**config.mk**
```make
export PLATFORM = asap7
export DESIGN_NAME = ps2_cmd_sequencer_flat
export DESIGN_NICKNAME = d
export VERILOG_FILES = /design/src/rtl/ps2_cmd_sequencer_pkg.sv /design/src/rtl/ps2_cmd_sequencer_if.sv /design/src/rtl/ps2_cmd_sequencer_timer.sv /design/src/rtl/ps2_cmd_sequencer.sv /design/src/flat_wrapper.sv
export SDC_FILE = /design/constraint.sdc
export NUM_CORES = 1
export LEC_CHECK = 0
export ABC_AREA = 1
export BUFFER_PORTS_ARGS = -buffer_cell BUFx2_ASAP7_75t_R
export CELL_PAD_IN_SITES_DETAIL_PLACEMENT = 1
export CELL_PAD_IN_SITES_GLOBAL_PLACEMENT = 1
export CORE_UTILIZATION = 43
export CORNER = BC
export CTS_CLUSTER_DIAMETER = 5
export DETAILED_ROUTE_END_ITERATION = 10
export PLACE_DENSITY = 0.89
export SETUP_SLACK_MARGIN = 50.0
export SYNTH_ARGS = -nofsm -noshare
export SYNTH_HDL_FRONTEND = slang
export SYNTH_SLANG_ARGS = --single-unit
```
**constraint.sdc**
```tcl
# times in ps, capacitances in fF
create_clock -name CLOCK_50 -period 190 [get_ports CLOCK_50]
set_input_delay 28.5 -clock CLOCK_50 [delete_from_list [all_inputs] [get_ports CLOCK_50]]
set_output_delay 28.5 -clock CLOCK_50 [all_outputs]
set_load 1 [all_outputs]
```
**src/rtl/ps2_cmd_sequencer_pkg.sv**
```systemverilog
// Shared constants and state encoding for the PS/2 host command sequencer.
package ps2_pkg;

  localparam logic [7:0] CMD_RESET    = 8'hFF;
  localparam logic [7:0] CMD_SET_LED  = 8'hED;
  localparam logic [7:0] RSP_ACK      = 8'hFA;
  localparam logic [7:0] RSP_RESEND   = 8'hFE;
  localparam logic [7:0] RSP_BAT_OK   = 8'hAA;
  localparam logic [7:0] RSP_BAT_FAIL = 8'hFC;

  localparam int unsigned TIMER_W = 26;

  typedef enum logic [2:0] {
    ST_IDLE,
    ST_SEND,
    ST_WAIT_TX,
    ST_WAIT_ACK,
    ST_WAIT_BAT
  } state_e;

  // Bytes swallowed while a command is outstanding.
  function automatic logic is_response(input logic [7:0] b);
    return (b == RSP_ACK) || (b == RSP_RESEND) || (b == RSP_BAT_OK);
  endfunction

endpackage

```
**src/rtl/ps2_cmd_sequencer_if.sv**
```systemverilog
// Request, transmitter, receiver and status signals of the command sequencer.
interface ps2_cmd_sequencer_if;
  logic       rst_req;
  logic       led_valid;
  logic       led_ready;
  logic [2:0] led_bits;
  logic       tx_start;
  logic [7:0] tx_data;
  logic       tx_busy;
  logic       tx_err;
  logic       rx_valid;
  logic [7:0] rx_data;
  logic       code_valid;
  logic [7:0] code_data;
  logic       busy;
  logic       error;
  logic       kb_ok;

  modport master (
    input  rst_req, led_valid, led_bits, tx_busy, tx_err, rx_valid, rx_data,
    output led_ready, tx_start, tx_data, code_valid, code_data, busy, error, kb_ok
  );

  modport slave (
    output rst_req, led_valid, led_bits, tx_busy, tx_err, rx_valid, rx_data,
    input  led_ready, tx_start, tx_data, code_valid, code_data, busy, error, kb_ok
  );
endinterface

```
**src/rtl/ps2_cmd_sequencer_timer.sv**
```systemverilog
// Loadable down-counter that saturates at zero; expired while the count is zero.
module ps2_timeout_timer
  import ps2_pkg::*;
#(
  parameter int unsigned W = TIMER_W
) (
  input  logic         CLOCK_50,
  input  logic         RESET_N,
  input  logic         load_i,
  input  logic [W-1:0] load_val_i,
  output logic         expired_o
);

  logic [W-1:0] cnt_q;

  always_ff @(posedge CLOCK_50 or negedge RESET_N) begin
    if (!RESET_N)            cnt_q <= '0;
    else if (load_i)         cnt_q <= load_val_i;
    else if (cnt_q != '0)    cnt_q <= cnt_q - 1'b1;
  end

  assign expired_o = (cnt_q == '0);

endmodule

```
**src/rtl/ps2_cmd_sequencer.sv**
```systemverilog
// PS/2 keyboard command controller: sends reset / set-LED commands, handles
// ACK/RESEND/BAT with retries and timeouts, forwards other bytes as scan codes.
module ps2_cmd_sequencer
  import ps2_pkg::*;
#(
  parameter int unsigned TIMEOUT_CYC     = 1_000_000,
  parameter int unsigned BAT_TIMEOUT_CYC = 40_000_000,
  parameter int unsigned MAX_RETRY       = 3
) (
  input  logic                CLOCK_50,
  input  logic                RESET_N,
  ps2_cmd_sequencer_if.master bus
);

  localparam int unsigned        RETRY_W   = $clog2(MAX_RETRY + 1);
  localparam logic [RETRY_W-1:0] RETRY_MAX = RETRY_W'(MAX_RETRY);

  state_e               state_q, state_d;
  logic [7:0]           cur_q, cur_d;
  logic [7:0]           arg_q, arg_d;
  logic                 has_arg_q, has_arg_d;
  logic [RETRY_W-1:0]   retry_q, retry_d;
  logic                 rst_pend_q, rst_pend_d;
  logic                 error_q, error_d;
  logic                 kb_ok_q, kb_ok_d;
  logic                 code_valid_q, code_valid_d;
  logic [7:0]           code_data_q, code_data_d;
  logic                 tx_busy_q;
  logic                 tx_start;
  logic                 fwd;
  logic                 do_retry;
  logic                 tmr_load;
  logic [TIMER_W-1:0]   tmr_val;
  logic                 tmr_expired;

  ps2_timeout_timer #(.W(TIMER_W)) u_timer (
    .CLOCK_50   (CLOCK_50),
    .RESET_N    (RESET_N),
    .load_i     (tmr_load),
    .load_val_i (tmr_val),
    .expired_o  (tmr_expired)
  );

  always_ff @(posedge CLOCK_50 or negedge RESET_N) begin
    if (!RESET_N) begin
      state_q      <= ST_IDLE;
      cur_q        <= '0;
      arg_q        <= '0;
      has_arg_q    <= 1'b0;
      retry_q      <= '0;
      rst_pend_q   <= 1'b0;
      error_q      <= 1'b0;
      kb_ok_q      <= 1'b0;
      code_valid_q <= 1'b0;
      code_data_q  <= '0;
      tx_busy_q    <= 1'b0;
    end else begin
      state_q      <= state_d;
      cur_q        <= cur_d;
      arg_q        <= arg_d;
      has_arg_q    <= has_arg_d;
      retry_q      <= retry_d;
      rst_pend_q   <= rst_pend_d;
      error_q      <= error_d;
      kb_ok_q      <= kb_ok_d;
      code_valid_q <= code_valid_d;
      code_data_q  <= code_data_d;
      tx_busy_q    <= bus.tx_busy;
    end
  end

  always_comb begin
    state_d    = state_q;
    cur_d      = cur_q;
    arg_d      = arg_q;
    has_arg_d  = has_arg_q;
    retry_d    = retry_q;
    rst_pend_d = rst_pend_q | bus.rst_req;
    error_d    = error_q;
    kb_ok_d    = kb_ok_q;
    tx_start   = 1'b0;
    fwd        = 1'b0;
    do_retry   = 1'b0;
    tmr_load   = 1'b0;
    tmr_val    = TIMER_W'(TIMEOUT_CYC);

    unique case (state_q)
      ST_IDLE: begin
        fwd = bus.rx_valid;
        if (rst_pend_d) begin
          cur_d      = CMD_RESET;
          has_arg_d  = 1'b0;
          retry_d    = '0;
          error_d    = 1'b0;
          kb_ok_d    = 1'b0;
          rst_pend_d = 1'b0;
          state_d    = ST_SEND;
        end else if (bus.led_valid) begin
          cur_d     = CMD_SET_LED;
          arg_d     = {5'b0, bus.led_bits};
          has_arg_d = 1'b1;
          retry_d   = '0;
          error_d   = 1'b0;
          state_d   = ST_SEND;
        end
      end
      ST_SEND: begin
        fwd = bus.rx_valid && !is_response(bus.rx_data);
        if (!bus.tx_busy) begin
          tx_start = 1'b1;
          state_d  = ST_WAIT_TX;
        end
      end
      ST_WAIT_TX: begin
        fwd = bus.rx_valid && !is_response(bus.rx_data);
        if (bus.tx_err) begin
          do_retry = 1'b1;
        end else if (tx_busy_q && !bus.tx_busy) begin
          tmr_load = 1'b1;
          state_d  = ST_WAIT_ACK;
        end
      end
      ST_WAIT_ACK: begin
        // A received byte takes precedence over a coincident timer expiry.
        if (bus.rx_valid) begin
          if (bus.rx_data == RSP_ACK) begin
            if (has_arg_q) begin
              cur_d     = arg_q;
              has_arg_d = 1'b0;
              retry_d   = '0;
              state_d   = ST_SEND;
            end else if (cur_q == CMD_RESET) begin
              tmr_load = 1'b1;
              tmr_val  = TIMER_W'(BAT_TIMEOUT_CYC);
              state_d  = ST_WAIT_BAT;
            end else begin
              state_d = ST_IDLE;
            end
          end else if (bus.rx_data == RSP_RESEND) begin
            do_retry = 1'b1;
          end else begin
            fwd = !is_response(bus.rx_data);
          end
        end else if (tmr_expired) begin
          do_retry = 1'b1;
        end
      end
      ST_WAIT_BAT: begin
        if (bus.rx_valid) begin
          if (bus.rx_data == RSP_BAT_OK) begin
            kb_ok_d = 1'b1;
            state_d = ST_IDLE;
          end else if (bus.rx_data == RSP_BAT_FAIL) begin
            error_d = 1'b1;
            kb_ok_d = 1'b0;
            state_d = ST_IDLE;
          end else begin
            fwd = !is_response(bus.rx_data);
          end
        end else if (tmr_expired) begin
          error_d = 1'b1;
          kb_ok_d = 1'b0;
          state_d = ST_IDLE;
        end
      end
      default: state_d = ST_IDLE;
    endcase

    if (do_retry) begin
      if (retry_q < RETRY_MAX) begin
        retry_d = retry_q + 1'b1;
        state_d = ST_SEND;
      end else begin
        error_d = 1'b1;
        state_d = ST_IDLE;
      end
    end

    code_valid_d = fwd;
    code_data_d  = fwd ? bus.rx_data : code_data_q;
  end

  assign bus.led_ready  = (state_q == ST_IDLE) && !rst_pend_q && !bus.rst_req;
  assign bus.tx_start   = tx_start;
  assign bus.tx_data    = cur_q;
  assign bus.code_valid = code_valid_q;
  assign bus.code_data  = code_data_q;
  assign bus.busy       = (state_q != ST_IDLE);
  assign bus.error      = error_q;
  assign bus.kb_ok      = kb_ok_q;

endmodule

```
**src/flat_wrapper.sv**
```systemverilog
// flat-port wrapper written by rule: the top's interface ports become plain ports
module ps2_cmd_sequencer_flat import ps2_pkg::*;
#(
  parameter int unsigned TIMEOUT_CYC     = 1_000_000,
  parameter int unsigned BAT_TIMEOUT_CYC = 40_000_000,
  parameter int unsigned MAX_RETRY       = 3
)
  (CLOCK_50, RESET_N, bus_rst_req, bus_led_valid, bus_led_bits, bus_tx_busy, bus_tx_err, bus_rx_valid, bus_rx_data, bus_led_ready, bus_tx_start, bus_tx_data, bus_code_valid, bus_code_data, bus_busy, bus_error, bus_kb_ok);
  ps2_cmd_sequencer_if bus_i ();
  input  logic CLOCK_50;
  input  logic RESET_N;
  input wire logic [$bits(bus_i.rst_req)-1:0] bus_rst_req;
  input wire logic [$bits(bus_i.led_valid)-1:0] bus_led_valid;
  input wire logic [$bits(bus_i.led_bits)-1:0] bus_led_bits;
  input wire logic [$bits(bus_i.tx_busy)-1:0] bus_tx_busy;
  input wire logic [$bits(bus_i.tx_err)-1:0] bus_tx_err;
  input wire logic [$bits(bus_i.rx_valid)-1:0] bus_rx_valid;
  input wire logic [$bits(bus_i.rx_data)-1:0] bus_rx_data;
  output wire logic [$bits(bus_i.led_ready)-1:0] bus_led_ready;
  output wire logic [$bits(bus_i.tx_start)-1:0] bus_tx_start;
  output wire logic [$bits(bus_i.tx_data)-1:0] bus_tx_data;
  output wire logic [$bits(bus_i.code_valid)-1:0] bus_code_valid;
  output wire logic [$bits(bus_i.code_data)-1:0] bus_code_data;
  output wire logic [$bits(bus_i.busy)-1:0] bus_busy;
  output wire logic [$bits(bus_i.error)-1:0] bus_error;
  output wire logic [$bits(bus_i.kb_ok)-1:0] bus_kb_ok;
  assign bus_i.rst_req = bus_rst_req;
  assign bus_i.led_valid = bus_led_valid;
  assign bus_i.led_bits = bus_led_bits;
  assign bus_i.tx_busy = bus_tx_busy;
  assign bus_i.tx_err = bus_tx_err;
  assign bus_i.rx_valid = bus_rx_valid;
  assign bus_i.rx_data = bus_rx_data;
  assign bus_led_ready = bus_i.led_ready;
  assign bus_tx_start = bus_i.tx_start;
  assign bus_tx_data = bus_i.tx_data;
  assign bus_code_valid = bus_i.code_valid;
  assign bus_code_data = bus_i.code_data;
  assign bus_busy = bus_i.busy;
  assign bus_error = bus_i.error;
  assign bus_kb_ok = bus_i.kb_ok;
  ps2_cmd_sequencer #(.TIMEOUT_CYC(TIMEOUT_CYC), .BAT_TIMEOUT_CYC(BAT_TIMEOUT_CYC), .MAX_RETRY(MAX_RETRY)) u_core (.CLOCK_50(CLOCK_50), .RESET_N(RESET_N), .bus(bus_i));
endmodule
```
==> impl_metrics.yaml <==
run_status:
  status: "complete, but fails checks"
  violations: "setup timing"
timing:
  period_share_pct: 114
  period_needed_ps: 217
  clock_skew_ps: 6.67
  max-slew-margin-rel_pct: 71.4
  hold_violations: 0
  setup_viol: 54
  finalMaxSlewViolations: 0
  fmax_ghz: 4.61
  fin_ws_ps: -27.1
  rsz0062_at_grt: "yes"
  tightest_slew_ps: 91.6
worst_setup_path:
  required_ps: 219
  crit_type: "flip-flop to flip-flop"
  reg2reg_depth: 7
  startpoint: "u_core.state_q[2]$_DFFE_PN0P_"
  reg2reg_from: "u_core.state_q[2]$_DFFE_PN0P_"
  ff2ff_setup_slack_ps: -27
  critical_path.slowest_cell: "DFFASRHQNx1"
  arrival_ps: 246
  crit_top_cell: "BUFx3"
  worstReg2RegEnd: "u_core.u_timer.cnt_q[0]$_DFFE_PN0P_"
  cpPeakStageDelay_ps: 51
  critPathMaxFanout: 6
  crit_path_end_kind: "flip-flop"
  path_cells: "BUFx3, AND3x4, NAND2x2, NOR3x2, AOI21x1, BUFx3, AND3x1"
  cp-endpoint: "u_core.u_timer.cnt_q[0]$_DFFE_PN0P_"
  start_kind: "flip-flop"
synth:
  avgSynthCellArea_um2: 0.134
  synth_seq_cells: 53
  seq_area_frac_synth_pct: 41.4
  post-synth-top-count-cell: "INVx1"
  syn_inst: 362
  netlist_area_um2: 48.5
  synth_common_cells: "INVx1 (54), DFFASRHQNx1 (53), NOR2x1 (45)"
  synth_async_sr_flop_share_pct: 100
  ys.flop_type: "DFFASRHQNx1"
  synth_top_area_share_pct: 41.4
  synth.distinct_cells: 33
  synth_top_cell_by_area: "DFFASRHQNx1"
  yosysWarnings: 1
  synthTopCellsByArea: "DFFASRHQNx1 (41%), NOR2x1 (8.1%), NAND2x1 (6.0%), AOI21x1 (5.8%), AO21x1 (4.9%)"
route:
  totalWireLength_um: 1530
  drt_iter0_markers: 62
  num_vias: 4234
  dr.pass1.iters: 3
  ant_nets: 0
  vias_per_cell: 6.37
  wire_per_inst_um: 2.30
  drc: 0
clock_tree:
  path_clk_slew_ps: 38
  cts_max_path_buffers: 2
  clk_latency_ps: 45
  cts_htree_levels: 2
  root_buffer: "BUFx2"
  cts_tree: "done"
  clkSinkCount: 53
  cts_buffers: 5
final_layout:
  nFillCells: 832
  final_nets: 605
  fin_util_pct: 63.5
  drive_gt1_share_pct: 46.3
  antenna_cells: 0
  area_delta_synth_final_pct: 46.0
global_routing:
  grt_pass1_wl_um: 2190
  grt_pass1_vias: 4153
  grt_overflow_total: 0
  grt_max_degree: 30
  grtUsageTotal_pct: 10.7
die:
  fp.coreArea_um2: 111
  ios: 40
  dieArea_um2: 159
  die_w_um: 12.6
  die_h_um: 12.6
  start_util_pct: 43.5
  rows: 39
pwr:
  power_mw: 2.40
  powerDensity_mw_per_mm2: 33900
  power_leakage_nw: 45.2
  ir_worst_vdd_mv: 11.6
place:
  io_buffers: 39
  gp_congestion: 0.545
  dp_hpwl_um: 890
job:
  maxCapViolations: 0
worst_hold_path:
  hold_path.class: "primary input to async pin"
## through the flow
step | setup TNS [ps] | hold WS, ps | worst slack, ps | instance area [µm²] | std cells
after floorplan | -251 | 11.6 | -20.2 | 51.2 | 414
after global placement | -85.7 | 34.6 | -11.0 | 62.8 | 604
after detailed placement | -200 | 34.4 | -10.3 | 62.8 | 604
after CTS | -544 | 3.00 | -20.2 | 67.9 | 643
after global routing | -1273 | 2.07 | -32.3 | 70.8 | 665
final | -985 | 0.593 | -27.1 | 70.8 | 665
## critical path: cells and delay by family, from the launching register on
kind | cells | cell delay [ps]
buf+inv | 2 | 44
compound gates | 1 | 28
simple gates | 4 | 73
flops | 1 | 51
## routing by layer
metal	vias up	routed length, µm	GRT usage, %	part of all wire [%]
M1	1533	-	-	-
M2	2403	469	20.5	31
M3	264	924	26.3	60
M4	34	110	1.95	7.2
M5	0	24	2.06	1.6
M6	0	0	0	0
M7	-	0	0	0
## cell families (layout without fill, tap and decap cells)
group | count (synthesis) | after routing | synth area share [%]
flip-flops | 53 | 53 | 41.4
buffers and inverters | 71 | 243 | 7.46
XOR/XNOR | 13 | 13 | 4.30
AND/OR/NAND/NOR | 147 | 148 | 29.7
other | 1 | 53 | 0.0902
AO/OA/AOI/OAI | 77 | 77 | 17.0
## placed cells by master (no fill, tap or decap), drive strengths merged
cell type    n
DFFASRHQN   53
OR3          2
OA21         3
AND4         1
AOI21       24
XNOR2       10
AO32         1
OA211        6
NAND2       42
OR4          2
AND3        22
NOR2        50
BUF        182
TIEHI       53
OAI21       14
NOR3         3
NAND3        5
XOR2         3
OAI22        1
INV         61
OR5          1
AOI211       1
AND2        17
AO21        27
OR2          3
## timing repair
item                                    CTS  global route
gates resized for setup                  50            19
pin swaps                                25            39
cloned                                    2             1
hold endpoints to repair                 28             0
endpoints found under the setup margin   73            74
hold buffers                              6             0
setup buffers                            24            21
## power breakdown
| group | internal (mW) | total (mW) | leakage (nW) | switching (mW) |
|---|---|---|---|---|
| clock | 0.0666 | 0.204 | 0.413 | 0.137 |
| combinational | 0.794 | 1.49 | 38.6 | 0.700 |
| sequential | 0.585 | 0.699 | 6.20 | 0.114 |
## sequential cells by signal, summed over array words and instances (netlist names)
name / flops
u_core.has_arg_q: 1
u_core.bus.error: 1
u_core.arg_q: 3
u_core.rst_pend_q: 1
u_core.bus.code_valid: 1
u_core.tx_busy_q: 1
u_core.bus.code_data: 8
u_core.state_q: 3
u_core.bus.kb_ok: 1
u_core.bus.tx_data: 5
u_core.u_timer.cnt_q: 26
u_core.retry_q: 2
## cell type report
type	instances	area [µm²]	share of cell area [%]
clock buffer	7	0.612	0.865
tie	53	2.32	3.27
multi-input combinational	238	26.3	37.1
tap	78	2.27	3.21
timing repair buffer	175	16.2	22.8
inverter	61	3.05	4.30
sequential	53	20.1	28.4
## how the worst min path moves through the flow
| stage | start | endpoint | slack (ps) | depth (start not counted) |
|---|---|---|---|---|
| finish | RESET_N | u_core.u_timer.cnt_q[19]$_DFFE_PN0P_ | 0.6 | 2 |
| global route | RESET_N | u_core.u_timer.cnt_q[19]$_DFFE_PN0P_ | 2 | 2 |
| CTS | RESET_N | u_core.u_timer.cnt_q[19]$_DFFE_PN0P_ | 3 | 2 |
| detailed placement | bus_tx_busy | u_core.tx_busy_q$_DFF_PN0_ | 34 | 1 |
| global placement | bus_tx_busy | u_core.tx_busy_q$_DFF_PN0_ | 35 | 1 |
| floorplan | RESET_N | u_core.arg_q[0]$_DFFE_PN0P_ | 12 | 0 |
Note: power is estimated with default switching activity, not from simulation.
